<file path="src/rtl/mod_counter_pkg.sv">
// mod_counter_pkg -- shared types and constants for the modulo counter.
//   dir_e   : count direction (DIR_UP = 0, DIR_DOWN = 1)
//   mode_e  : MODE_WRAP free-runs, MODE_ONESHOT halts at the terminal count
//   state_e : counter FSM states RUN / HALT
package mod_counter_pkg;

  typedef enum logic {
    DIR_UP   = 1'b0,
    DIR_DOWN = 1'b1
  } dir_e;

  typedef enum logic {
    MODE_WRAP    = 1'b0,
    MODE_ONESHOT = 1'b1
  } mode_e;

  typedef enum logic {
    RUN  = 1'b0,
    HALT = 1'b1
  } state_e;

  localparam int WIDTH_MIN = 2;
  localparam int WIDTH_MAX = 32;

  // Number of distinct values a w-bit register can hold, as a 64-bit value
  // so that w = 32 does not overflow.
  function automatic logic [63:0] full_range(input int w);
    return 64'd1 << w;
  endfunction

endpackage

</file>
<file path="src/rtl/mod_counter_prescaler.sv">
// mod_counter_prescaler -- divides the enable stream so that tick_o fires on
// every PRESCALE-th cycle in which enb_i is high.
// Ports:
//   clk_i     : clock, rising edge
//   rst_i     : synchronous active-high reset
//   restart_i : synchronous restart (counter clear or load), same effect as reset
//   enb_i     : enable; only enabled cycles advance the prescaler
//   tick_o    : combinational tick, high in the PRESCALE-th enabled cycle
module mod_counter_prescaler #(
  parameter int PRESCALE = 4
) (
  input  logic clk_i,
  input  logic rst_i,
  input  logic restart_i,
  input  logic enb_i,
  output logic tick_o
);

  localparam int CW = (PRESCALE > 1) ? $clog2(PRESCALE) : 1;
  localparam logic [CW-1:0] LAST = CW'(PRESCALE - 1);

  if (PRESCALE < 1) begin : g_bad_prescale
    $error("mod_counter_prescaler: PRESCALE must be >= 1");
  end

  logic [CW-1:0] cnt_q;
  logic [CW-1:0] cnt_d;

  assign tick_o = enb_i && (cnt_q == LAST);

  always_comb begin
    cnt_d = cnt_q;
    if (enb_i) begin
      cnt_d = (cnt_q == LAST) ? '0 : cnt_q + CW'(1);
    end
  end

  always_ff @(posedge clk_i) begin
    if (rst_i || restart_i) begin
      cnt_q <= '0;
    end else begin
      cnt_q <= cnt_d;
    end
  end

endmodule

</file>
<file path="src/rtl/mod_counter.sv">
// mod_counter -- up/down modulo-MODULUS counter with wrap or one-shot mode.
// Optional prescaler compiled in with `define MOD_COUNTER_PRESCALE_EN
// (adds parameter PRESCALE); without it every enb cycle is a tick.
// Ports:
//   clk        : clock, rising edge
//   rst        : synchronous active-high reset (count 0, RUN, done 0)
//   enb        : count enable
//   dir        : 0 count up, 1 count down
//   mode       : 0 wrap, 1 one-shot (halt at terminal count)
//   clear      : synchronous clear to 0, releases HALT
//   load       : synchronous load of load_value (clamped to MODULUS-1)
//   load_value : value taken on load
//   count      : registered count
//   carryout   : combinational terminal pulse, cascadable to a downstream enb
//   done       : registered, high while halted in one-shot
//   state_o    : debug view of the FSM state
// Priority each cycle: rst > clear > load > tick.
module mod_counter
  import mod_counter_pkg::*;
#(
  parameter int              WIDTH   = 4,
  parameter longint unsigned MODULUS = 64'd1 << WIDTH
`ifdef MOD_COUNTER_PRESCALE_EN
  ,
  parameter int              PRESCALE = 4
`endif
) (
  input  logic             clk,
  input  logic             rst,
  input  logic             enb,
  input  logic             dir,
  input  logic             mode,
  input  logic             clear,
  input  logic             load,
  input  logic [WIDTH-1:0] load_value,
  output logic [WIDTH-1:0] count,
  output logic             carryout,
  output logic             done,
  output state_e           state_o
);

  if (WIDTH < WIDTH_MIN || WIDTH > WIDTH_MAX) begin : g_bad_width
    $error("mod_counter: WIDTH must be in 2..32");
  end
  if (MODULUS < 64'd2 || MODULUS > full_range(WIDTH)) begin : g_bad_modulus
    $error("mod_counter: MODULUS must be in 2..2**WIDTH");
  end

  localparam logic [WIDTH-1:0] TERM_UP    = WIDTH'(MODULUS - 64'd1);
  // A full-range modulus wraps by plain register overflow.
  localparam bit               FULL_RANGE = (MODULUS == full_range(WIDTH));

  state_e           state_q, state_d;
  logic [WIDTH-1:0] count_q, count_d;
  logic             done_q, done_d;
  logic             tick;
  logic             at_term;
  logic [WIDTH-1:0] step_val;
  logic [WIDTH-1:0] load_clamped;

`ifdef MOD_COUNTER_PRESCALE_EN
  mod_counter_prescaler #(
    .PRESCALE (PRESCALE)
  ) u_prescaler (
    .clk_i     (clk),
    .rst_i     (rst),
    .restart_i (clear | load),
    .enb_i     (enb),
    .tick_o    (tick)
  );
`else
  assign tick = enb;
`endif

  // Terminal follows the live dir input, so a direction change takes effect
  // on the very next tick without touching the count.
  assign at_term  = (dir == DIR_DOWN) ? (count_q == '0) : (count_q == TERM_UP);
  assign carryout = tick && (state_q == RUN) && at_term && !clear && !load;

  assign load_clamped = (64'(load_value) >= MODULUS) ? TERM_UP : load_value;

  always_comb begin
    step_val = count_q;
    if (FULL_RANGE) begin
      step_val = (dir == DIR_DOWN) ? count_q - WIDTH'(1) : count_q + WIDTH'(1);
    end else if (dir == DIR_DOWN) begin
      step_val = (count_q == '0) ? TERM_UP : count_q - WIDTH'(1);
    end else begin
      step_val = (count_q == TERM_UP) ? '0 : count_q + WIDTH'(1);
    end
  end

  always_comb begin
    state_d = state_q;
    count_d = count_q;
    done_d  = done_q;
    if (clear) begin
      state_d = RUN;
      count_d = '0;
      done_d  = 1'b0;
    end else if (load) begin
      state_d = RUN;
      count_d = load_clamped;
      done_d  = 1'b0;
    end else if (tick && (state_q == RUN)) begin
      if (at_term && (mode == MODE_ONESHOT)) begin
        // One-shot: hold at terminal instead of wrapping.
        state_d = HALT;
        done_d  = 1'b1;
      end else begin
        count_d = step_val;
      end
    end
  end

  always_ff @(posedge clk) begin
    if (rst) begin
      state_q <= RUN;
      count_q <= '0;
      done_q  <= 1'b0;
    end else begin
      state_q <= state_d;
      count_q <= count_d;
      done_q  <= done_d;
    end
  end

  assign count   = count_q;
  assign done    = done_q;
  assign state_o = state_q;

endmodule

</file>
<file path="config.mk">
export PLATFORM = asap7
export DESIGN_NAME = mod_counter
export DESIGN_NICKNAME = d
export VERILOG_FILES = /design/src/rtl/mod_counter_pkg.sv /design/src/rtl/mod_counter_prescaler.sv /design/src/rtl/mod_counter.sv
export SDC_FILE = /design/constraint.sdc
export NUM_CORES = 1
export LEC_CHECK = 0
export ABC_CLOCK_PERIOD_IN_PS = 220
export BUFFER_PORTS_ARGS = -buffer_cell BUFx2_ASAP7_75t_R
export CORE_MARGIN = 2
export CORE_UTILIZATION = 25
export CORNER = BC
export DETAILED_ROUTE_END_ITERATION = 10
export SLEW_MARGIN = 5
export SYNTH_ARGS = -nofsm -noshare
export SYNTH_HDL_FRONTEND = slang
export SYNTH_SLANG_ARGS = --single-unit
</file>
<file path="constraint.sdc">
# times in ps, capacitances in fF
create_clock -name clk -period 220 [get_ports clk]
set_clock_uncertainty 10 [all_clocks]
set_input_delay 33 -clock clk [delete_from_list [all_inputs] [get_ports clk]]
set_output_delay 33 -clock clk [all_outputs]
set_load 2 [all_outputs]
</file>
==> impl_results.md, run 1 <==
* Switching power at 35.50 uW
* Fraction of layout cells with a size suffix above 1 at 52.94%
* IO buf count at 17
* FILL cells at 145
* FF+latch count, synth at 5
* Most frequent cells in the layout: BUFx2, INVx1, AND2x2
* Max Fclk at 4.665 GHz
* Leak Pwr at 0.006125 uW
* First-pass GRT wire length at 312 um
* Routed WL at 193 um
* Max Cap Violations at 0
* Routed length per instance at 1.569 um
* Grt total ovfl at 0
* M3 WL at 83 um
* Peak supply drop at 3.230 mV
* M2 wire length at 83 um
* Via density per instance at 5.171
* Die Y at 9.448 um
* All-Layer GR Usage at 2.724%
* Io pins at 18
* Most common cell after layout, fill and taps aside: BUFx2
* RR Startpoint: count[0]
* Syn nets at 78
* Post-DRT Antenna Nets at 0
* Crit path required time at 177 ps
* Die Wd at 9.448 um
* Sequential share of power at 34.3%
* Largest net degree at the start of global routing at 12
* Clock transition at path regs at 10 ps
* YS warnings at 1
* Setup total negative slack at 0 ps
* Hold Fails Final Rpt at 0
* Placed inst area at 9.492 um^2
* Internal at 79.75 uW
* Setup Viol. Count Final at 0
* Power share of the combinational group at 32.0%
* Slowest stage cell, crit path: DFFHQNx1
* WL M4 at 16 um
* Unrepaired setup endpoints after global routing: no
* Hold slack at 17.94 ps
* Worst EP arrival at 171 ps
* Period utilization at 97.44%
* Status: finished, final reports clean
* HP Start: rst
* Launch point of the worst path: count[1]
* Post-DP HPWL at 156.7 um
* DR pass1 iterations at 3
* Post-route minimum period at 214.4 ps
* Distinct cells, synth at 27
* Measured slew at the worst slew-check pin at 45.14 ps
* Gpl congestion at 0.4670
* Critical path class: register to output port
* Row Count at 19
* Final net count at 98
* Worst slew margin at 85.89%
* Clk buf depth at 2
* PD cells at 11760 mW/mm^2
* Clk sinks at 5
* TritonCTS clock tree: built
* Crit path cell chain: AND4x2, AND2x2, OA21x2, BUFx2
* Vias at 636
* Cts bufs inserted at 3
* Initial Util at 27.06%
* Startpoint types: register
* Cell area after layout at 9.798 um^2
* Inserted Diodes at 0
* Worst-Skew Late Latency at 27 ps
* Hold Crit Class: primary input to register
* Clk pwr share at 33.7%
* Critical path fanouts, max at 6
* Power Total at 115.3 uW
* Average cell area after synthesis at 0.1124 um^2
* Final count of pins violating max slew at 0
* Synthesized instance count at 66
* Worst path max stage delay at 54 ps
* Area growth syn-to-layout at 32.03%
* Sw frac at 30.80%
* Worst setup EP type: output port
* Post-synthesis cell area at 7.421 um^2
* Setup bufs post-CTS at 0
* CTS root buf: BUFx2
* DIE AREA at 89.26 um^2
* H-tree levels at 1
* DR iter-0 viols at 4
* Core ar. at 27.43 um^2
* Register area share after synthesis at 19.65%
* Vias in the first global route at 651
* Residual DRC at 0
==> power by group through the flow <==
stage	Clock, uW	Sequential (uW)	Combinational [uW]
after floorplan	0	39.8	27.8
after global placement	0	40.1	36.8
after detailed placement	0	40.2	36.8
after CTS	39.4	39.3	37.0
after global routing	40.8	39.6	38.6
final	38.9	39.5	36.8
==> Yosys cell counts, drive strengths merged <==
cell type | instances | share of area (%)
INV | 14 | 8.4
AND2 | 6 | 7.1
AND4 | 5 | 7.3
DFFHQN | 5 | 20
OR3 | 4 | 5.5
AND3 | 3 | 3.5
BUF | 3 | 4.9
OA211 | 3 | 4.7
OA21 | 3 | 4.1
OR4 | 3 | 4.5
OR5 | 3 | 4.7
AO221 | 2 | 4.1
NAND2 | 2 | 2.4
NOR2 | 2 | 2.4
NOR3 | 2 | 4.3
XNOR2 | 2 | 4.3
AND5 | 1 | 1.6
FA | 1 | 2.8
NAND3 | 1 | 2.2
OAI21 | 1 | 1.6
==> layer usage <==
layer	GRT usage [%]	vias to the layer above	part of all wire, %
M1	-	270	-
M4	1.277	11	8.3
M7	0	-	0
M6	0	0	0
M3	4.652	26	43
M5	1.385	0	4.7
M2	6.080	329	43
==> path summary, 6_finish.rpt <==
check / to / slack [ps] / cells past startpoint
worst min-delay path: state_o / 18 / 3
worst max-delay path: carryout / 6 / 4
worst min register to register: count[3] / 58 / 3
worst max register to register: count[2] / 24 / 5
==> critical path: cells and delay by family, from the launching register on <==
kind                   cells  cell delay (ps)
AOI/OAI and AO/OA          1               15
buffers and inverters      1               15
and+or+nand+nor            2               60
DFF                        1               54
==> metrics by stage <==
| step | util, % | cells | worst slack (ps) |
|---|---|---|---|
| floorplan | - | 66 | 24.47 |
| global placement | 34.61 | 119 | 22.34 |
| detailed placement | 34.61 | 119 | 19.66 |
| CTS | 35.67 | 123 | 1.617 |
| global route | 35.73 | 123 | 0.5304 |
| finish | 35.73 | 123 | 5.626 |
==> timing repair <==
action	CTS	global route
hold buffers	0	0
endpoints found under the setup margin	0	1
gates resized for setup	0	1
==> cell families after synthesis <==
logic type | share of synthesized area (%)
adders and majority gates | 2.750
AOI/OAI and AO/OA | 14.54
DFF | 19.65
and+or+nand+nor | 45.38
xor gates and xnor gates | 4.322
buffers and inverters | 13.36
==> area by class of cell <==
type / count / area [um^2] / share of cell area (%)
multi-input cells: 44 / 4.972 / 50.74
clock buffers: 4 / 0.2916 / 2.976
well taps: 38 / 1.108 / 11.31
repair buffers: 18 / 1.327 / 13.54
inverters: 14 / 0.6269 / 6.399
flip-flops and latches: 5 / 1.473 / 15.03
==> registers in the layout, indices dropped and copies added, names as in the netlist <==
| register | cells |
|---|---|
| count | 4 |
| state_o | 1 |
No activity file was read; power rests on OpenSTA's default activity.
==> inputs of run 2 (changes only) <==
Settings changed: ABC_CLOCK_PERIOD_IN_PS 220 to 185, CTS_BUF_LIST set to BUFx8_ASAP7_75t_R.
Clock period 220 ps to 185 ps, I/O delays scaled along.
==> run 2 against run 1 <==
Against the previous run:
- the flow now finishes with violations (setup timing)
- final area up 13%
- global-route usage up 0.063 points
- flip-flop and latch count unchanged
- power up 68%
- core utilization up 4.5 points
- clock-buffer cell count down 1
- sequential share of layout area down 1.6 points
- worst setup slack worse by 19 ps
- critical path depth up 1
- sequential power up 16%
- critical endpoint unchanged
- largest power group is now the clock network
==> impl_results.md, run 2 (synthesis gave the netlist of run 1 again) <==
* Io pins at 18 (unchanged)
* Post-DRT Antenna Nets at 0 (unchanged)
* TritonCTS clock tree: built
* Fraction of layout cells with a size suffix above 1 at 57.89% (+5.0 points)
* Crit path cell chain: BUFx3, OR5x1, INVx1, OA21x2, BUFx3
* Largest net degree at the start of global routing at 12 (unchanged)
* Peak supply drop at 9.273 mV (+190%)
* Non-filler cells, final at 133 (+8.1%)
* Initial Util at 27.06% (unchanged)
* Grt total ovfl at 0 (unchanged)
* Final count of pins violating max slew at 0 (unchanged)
* DIE AREA at 89.26 um^2 (unchanged)
* Routed length per instance at 1.474 um (-6.1%)
* Period utilization at 107.0%
* Critical path class: register to output port
* Clk buf depth at 2 (unchanged)
* Worst slew margin at 89.08% (+3.2 points)
* Measured slew at the worst slew-check pin at 34.96 ps (-10.18 ps)
* All-Layer GR Usage at 2.787% (+0.063 points)
* Clock transition at path regs at 7 ps (-2 ps)
* Cts-stage hold buffer count at 0 (unchanged)
* DR pass1 iterations at 3 (unchanged)
* Hold Crit Class: primary input to register
* Power Total at 194.1 uW (+68%)
* Failing checks: setup timing
* Final net count at 108 (+10%)
* Clk sinks at 5 (unchanged)
* Leak Pwr at 0.007849 uW (+28%)
* Max Fclk at 5.050 GHz
* Vias in the first global route at 676 (+3.8%)
* Worst setup EP type: output port
* First-pass GRT wire length at 311 um (-0.32%)
* Post-route minimum period at 198.0 ps
* H-tree levels at 1 (unchanged)
* Most frequent cells in the layout: BUFx2, INVx1, BUFx3
* Worst EP arrival at 160 ps (-11 ps)
* Slowest stage cell, crit path: DFFHQNx2
* Die Y at 9.448 um (unchanged)
* Max Cap Violations at 0 (unchanged)
* Most common cell after layout, fill and taps aside: BUFx2
* Cts bufs inserted at 3 (unchanged)
* PD cells at 17590 mW/mm^2 (+50%)
* CTS root buf: BUFx8
* Status: finished with violations
* Area growth syn-to-layout at 48.73%
* Vias at 708 (+11%)
* Worst-Skew Late Latency at 31 ps (+5 ps)
* Via density per instance at 5.323 (+3.0%)
* Inserted Diodes at 0 (unchanged)
* Hold Fails Final Rpt at 0 (unchanged)
* IO buf count at 17 (unchanged)
* Number of flip-flops in the largest register at 4 (unchanged)
* Placed insts at 124 (+4.2%)
* Crit path required time at 147 ps (-30 ps)
* Core ar. at 27.43 um^2 (unchanged)
* Critical path fanouts, max at 3 (-3)
* Unrepaired setup endpoints after global routing: yes
* Row Count at 19 (unchanged)
* Routed WL at 196 um (+1.6%)
* Die Wd at 9.448 um (unchanged)
* DR iter-0 viols at 12 (+8)
* Worst path max stage delay at 43 ps (-10 ps)
* Residual DRC at 0 (unchanged)
* Setup ws final at -13.04 ps (-18.66 ps)
* Post-DP HPWL at 150.3 um (-4.1%)
* Gpl congestion at 0.4699 (+0.62%)
* Crit path top cell by count: BUFx3
* Startpoint types: register
* Setup Viol. Count Final at 2 (+2)
==> run 2: cell type report <==
| class | instances | area (um^2) |
|---|---|---|
| multi-input cells | 44 | 4.972 |
| fillers | 162 | 16.39 |
| well taps | 38 | 1.108 |
| clock buffers | 3 | 0.5249 |
| inverters | 14 | 0.6269 |
| clock inverters | 1 | 0.04374 |
| repair buffers | 28 | 2.274 |
| flip-flops and latches | 5 | 1.487 |
==> run 2: metal layers <==
layer	track usage [%]	up-vias	wire [um]
M5	1.985	0	12
M7	0	-	0
M3	5.169	46	86
M4	1.094	11	19
M2	5.455	361	76
M6	0	0	0
M1	-	290	-
==> run 2: where the power goes <==
| part | switching (uW) | internal (uW) |
|---|---|---|
| sequential | 1.58 | 44.1 |
| combinational | 24.0 | 28.2 |
| clock | 22.0 | 74.1 |
==> run 2: what timing repair did <==
item / 4_1_cts / 5_1_grt
pin swaps: 4 / 0
hold endpoints to repair: 0 / 0
setup endpoints to repair: 1 / 4
setup buffers: 6 / 0
gates resized for setup: 1 / 0
==> run 2: path summary, 6_finish.rpt <==
path	start	to	slack, ps	cells past startpoint
min	rst	state_o	7	3
min reg2reg	state_o	state_o	61	3
max reg2reg	count[1]	count[2]	-6	6
max	count[0]	carryout	-13	5
==> run 2: worst max-delay path: cells and delay by family (launching register included) <==
family / cells / cell delay (ps)
AOI/OAI and AO/OA: 1 / 16
buffers and inverters: 3 / 39
DFF: 1 / 43
and+or+nand+nor: 1 / 30
==> run 2: stage by stage <==
step / util [%] / area [um^2] / worst slack (ps) / hold slack (ps) / setup TNS [ps]
floorplan: - / 7.450 / -0.01082 / 22.08 / -0.01082
global placement: 36.31 / 9.958 / 1.395 / 39.98 / 0
detailed placement: 36.31 / 9.958 / -0.6155 / 40.07 / -0.6155
CTS: 40.24 / 11.04 / -13.49 / 6.959 / -19.37
global route: 40.24 / 11.04 / -17.28 / 7.698 / -29.20
finish: 40.24 / 11.04 / -13.04 / 7.222 / -18.59
==> inputs of run 3 (changes only) <==
Settings changed: CORE_UTILIZATION 25 to 45, PLACE_DENSITY set to 0.75, SYNTH_HIERARCHICAL set to 1, SYNTH_MINIMUM_KEEP_SIZE set to 0.
==> run 3 against run 2 <==
Against the previous run:
- the run still ends with setup timing unresolved
- cell count is 9.8% lower
- clock-buffer cell count stayed put
- worst setup slack worse by 1.0 ps
- worst hold slack barely moved
- final area decreased by 5.0%
- largest power group unchanged
- highest routed layer unchanged
==> impl_results.md, run 3 <==
* CTS root buf: BUFx8
* H-tree levels at 1 (unchanged)
* Sequential share of power at 24.1% (+0.6 points)
* Sw frac at 24.45% (-0.067 points)
* Cell area after layout at 10.48 um^2 (-5.0%)
* Area contributors post-synth: DFFHQNx1, INVx1, AND2x2
* Worst slew margin at 88.55% (-0.53 points)
* Distinct cells, synth at 27 (unchanged)
* Die Y at 8.060 um (-15%)
* Post-DRT Antenna Nets at 0 (unchanged)
* Period utilization at 107.6% (+0.56 points)
* Worst path max stage delay at 43 ps (about the same)
* IO buf count at 17 (unchanged)
* PD cells at 18360 mW/mm^2 (+4.4%)
* Worst-Skew Late Latency at 31 ps (about the same)
* Measured slew at the worst slew-check pin at 36.65 ps (+1.694 ps)
* Number of flip-flops in the largest register at 4 (unchanged)
* DR pass1 iterations at 2 (-1)
* Worst setup path endpoint: carryout
* Routed WL at 186 um (-5.1%)
* Internal at 145.4 uW (-0.76%)
* Ys async rst share at 0% (unchanged)
* Io pins at 18 (unchanged)
* Post-layout util at 69.40% (+29 points)
* Unrepaired setup endpoints after global routing: yes
* M3 WL at 87 um (+1.2%)
* Cts-stage hold buffer count at 0 (unchanged)
* Critical path fanouts, max at 2 (-1)
* Status: finished with violations
* Initial Util at 49.13% (+22 points)
* Average cell area after synthesis at 0.1124 um^2 (unchanged)
* Gpl congestion at 0.4820 (+2.6%)
* Clock transition at path regs at 7 ps (about the same)
* WL M4 at 18 um (-5.3%)
* Final net count at 105 (-2.8%)
* Fraction of layout cells with a size suffix above 1 at 56.52% (-1.4 points)
* Worst EP arrival at 161 ps (about the same)
* Grt total ovfl at 0 (unchanged)
* Setup ws final at -14.07 ps (-1.032 ps)
* Post-route minimum period at 199.1 ps (+1.032 ps)
* FF+latch count, synth at 5 (unchanged)
* Max Fclk at 5.023 GHz (-0.52%)
* Inserted Diodes at 0 (unchanged)
* Area growth syn-to-layout at 41.26%
* Setup total negative slack at -15.03 ps (+3.561 ps)
* Vias in the first global route at 699 (+3.4%)
* All-Layer GR Usage at 3.834% (+1.0 points)
* Peak supply drop at 7.702 mV (-17%)
* Clk pwr share at 49.9% (+0.4 points)
* Crit path cell chain: BUFx3, OR5x1, INVx1, OA21x2, BUFx3
* Switching power at 47.07 uW (-1.1%)
* Cts bufs inserted at 3 (unchanged)
* First-pass GRT wire length at 322 um (+3.5%)
* Hold Crit Class: primary input to register
* Syn nets at 78 (unchanged)
* Crit path required time at 147 ps (about the same)
* Post-DP HPWL at 145.5 um (-3.2%)
* Power share of the combinational group at 26.0% (-0.9 points)
* Main synth FF type: DFFHQNx1
* Clk sinks at 5 (unchanged)
* Worst r2r dst: count[2]
* Vias at 698 (-1.4%)
* Synthesized instance count at 66 (unchanged)
* Startpoint types: register
* Placed insts at 113 (-8.9%)
* Routed length per instance at 1.550 um (+5.2%)
* Most common cell after layout, fill and taps aside: BUFx2
* Most frequent cells in the layout: BUFx2, INVx1, BUFx3
* Commonest cells post-synth: INVx1, AND2x2, DFFHQNx1
* M2 wire length at 69 um (-9.2%)
* Row Count at 14 (-5)
* Residual DRC at 0 (unchanged)
* Crit path top cell by count: BUFx3
* DIE AREA at 64.96 um^2 (-27%)
* Register-to-Register Path Depth at 6 (unchanged)
* Launch point of the worst path: count[1]
* Largest area contributor in the netlist: DFFHQNx1
* Most frequent cell after synthesis: INVx1
* Leak Pwr at 0.007399 uW (-5.7%)
* Critical path class: register to output port
* Slowest stage cell, crit path: DFFHQNx2
* Top cell type's share of synthesized area at 19.65% (unchanged)
* Die Wd at 8.060 um (-15%)
* Hold Fails Final Rpt at 0 (unchanged)
* Register area share after synthesis at 19.65% (unchanged)
* Clk buf depth at 2 (unchanged)
* Placed inst area at 9.579 um^2 (-3.8%)
* TritonCTS clock tree: built
* Post-synthesis cell area at 7.421 um^2 (unchanged)
* Via density per instance at 5.817 (+9.3%)
* Non-filler cells, final at 120 (-9.8%)
* FILL cells at 97 (-40%)
* Max Cap Violations at 0 (unchanged)
* RR Startpoint: count[1]
* Failing checks: setup timing
* DR top layer: M5
* Setup Viol. Count Final at 2 (unchanged)
* Largest net degree at the start of global routing at 12 (unchanged)
* Final count of pins violating max slew at 0 (unchanged)
* Core ar. at 15.10 um^2 (-45%)
* DR iter-0 viols at 29 (+17)
* YS warnings at 32 (+31)
* FF-to-FF setup slack at -1 ps (+5 ps)
* Worst setup EP type: output port
run 3: cell counts after synthesis:
Identical to the previous run, type by type.
run 3: worst min path at each step:
stage	startpoint	end	slack, ps	cells past startpoint
finish	rst	state_o	7	3
global placement	rst	state_o	40	3
floorplan	rst	state_o	22	2
detailed placement	rst	state_o	40	3
CTS	rst	state_o	7	3
global route	rst	state_o	8	3
run 3: layout make-up:
class                      count  area [um^2]  area share [%]
tap                           28       0.8165           7.789
timing repair buffer          25        2.012           19.19
clock buffer                   3       0.5249           5.007
multi-input combinational     44        4.972           47.43
sequential                     5        1.487           14.19
inverter                      14       0.6269           5.981
clock inverter                 1      0.04374          0.4172
run 3: worst max-delay path: cells and delay by family (launching register included):
kind,cells,cell delay (ps)
flops,1,43
buf+inv,3,39
simple gates,1,31
compound gates,1,16
run 3: timing repair:
action	in CTS	in global routing
pin swaps	1	1
endpoints found under the setup margin	1	4
setup buffers	4	0
hold endpoints to repair	0	0
gates resized for setup	3	0
run 3: routing by layer:
layer	GRT usage, %	vias up
M7	0	-
M3	7.513	49
M5	2.257	0
M2	7.330	355
M1	-	284
M6	0	0
M4	1.610	10
run 3: kinds of logic after synthesis:
logic type | synth area share (%)
compound gates | 14.54
xor+xnor | 4.322
fa+ha+maj | 2.750
buf+inv | 13.36
flops | 19.65
simple gates | 45.38
run 3: stage by stage:
| step | hold WS, ps | setup WS (ps) | total power, uW |
|---|---|---|---|
| final | 7.236 | -14.07 | 192.5 |
| after global routing | 7.981 | -17.36 | 197.4 |
| after CTS | 7.158 | -13.84 | 194.8 |
| after detailed placement | 40.05 | 0.3856 | 93.53 |
| after global placement | 39.90 | 1.318 | 93.34 |
| after floorplan | 22.08 | -0.01082 | 80.79 |
run 3: power by group through the flow:
stage               registers (uW)  logic [uW]  clock network, uW
detailed placement            47.5        46.0                  0
CTS                           46.4        52.3               96.1
floorplan                     47.6        33.2                  0
global placement              47.4        45.9                  0
global route                  46.5        52.3               98.6
finish                        46.4        50.0               96.1
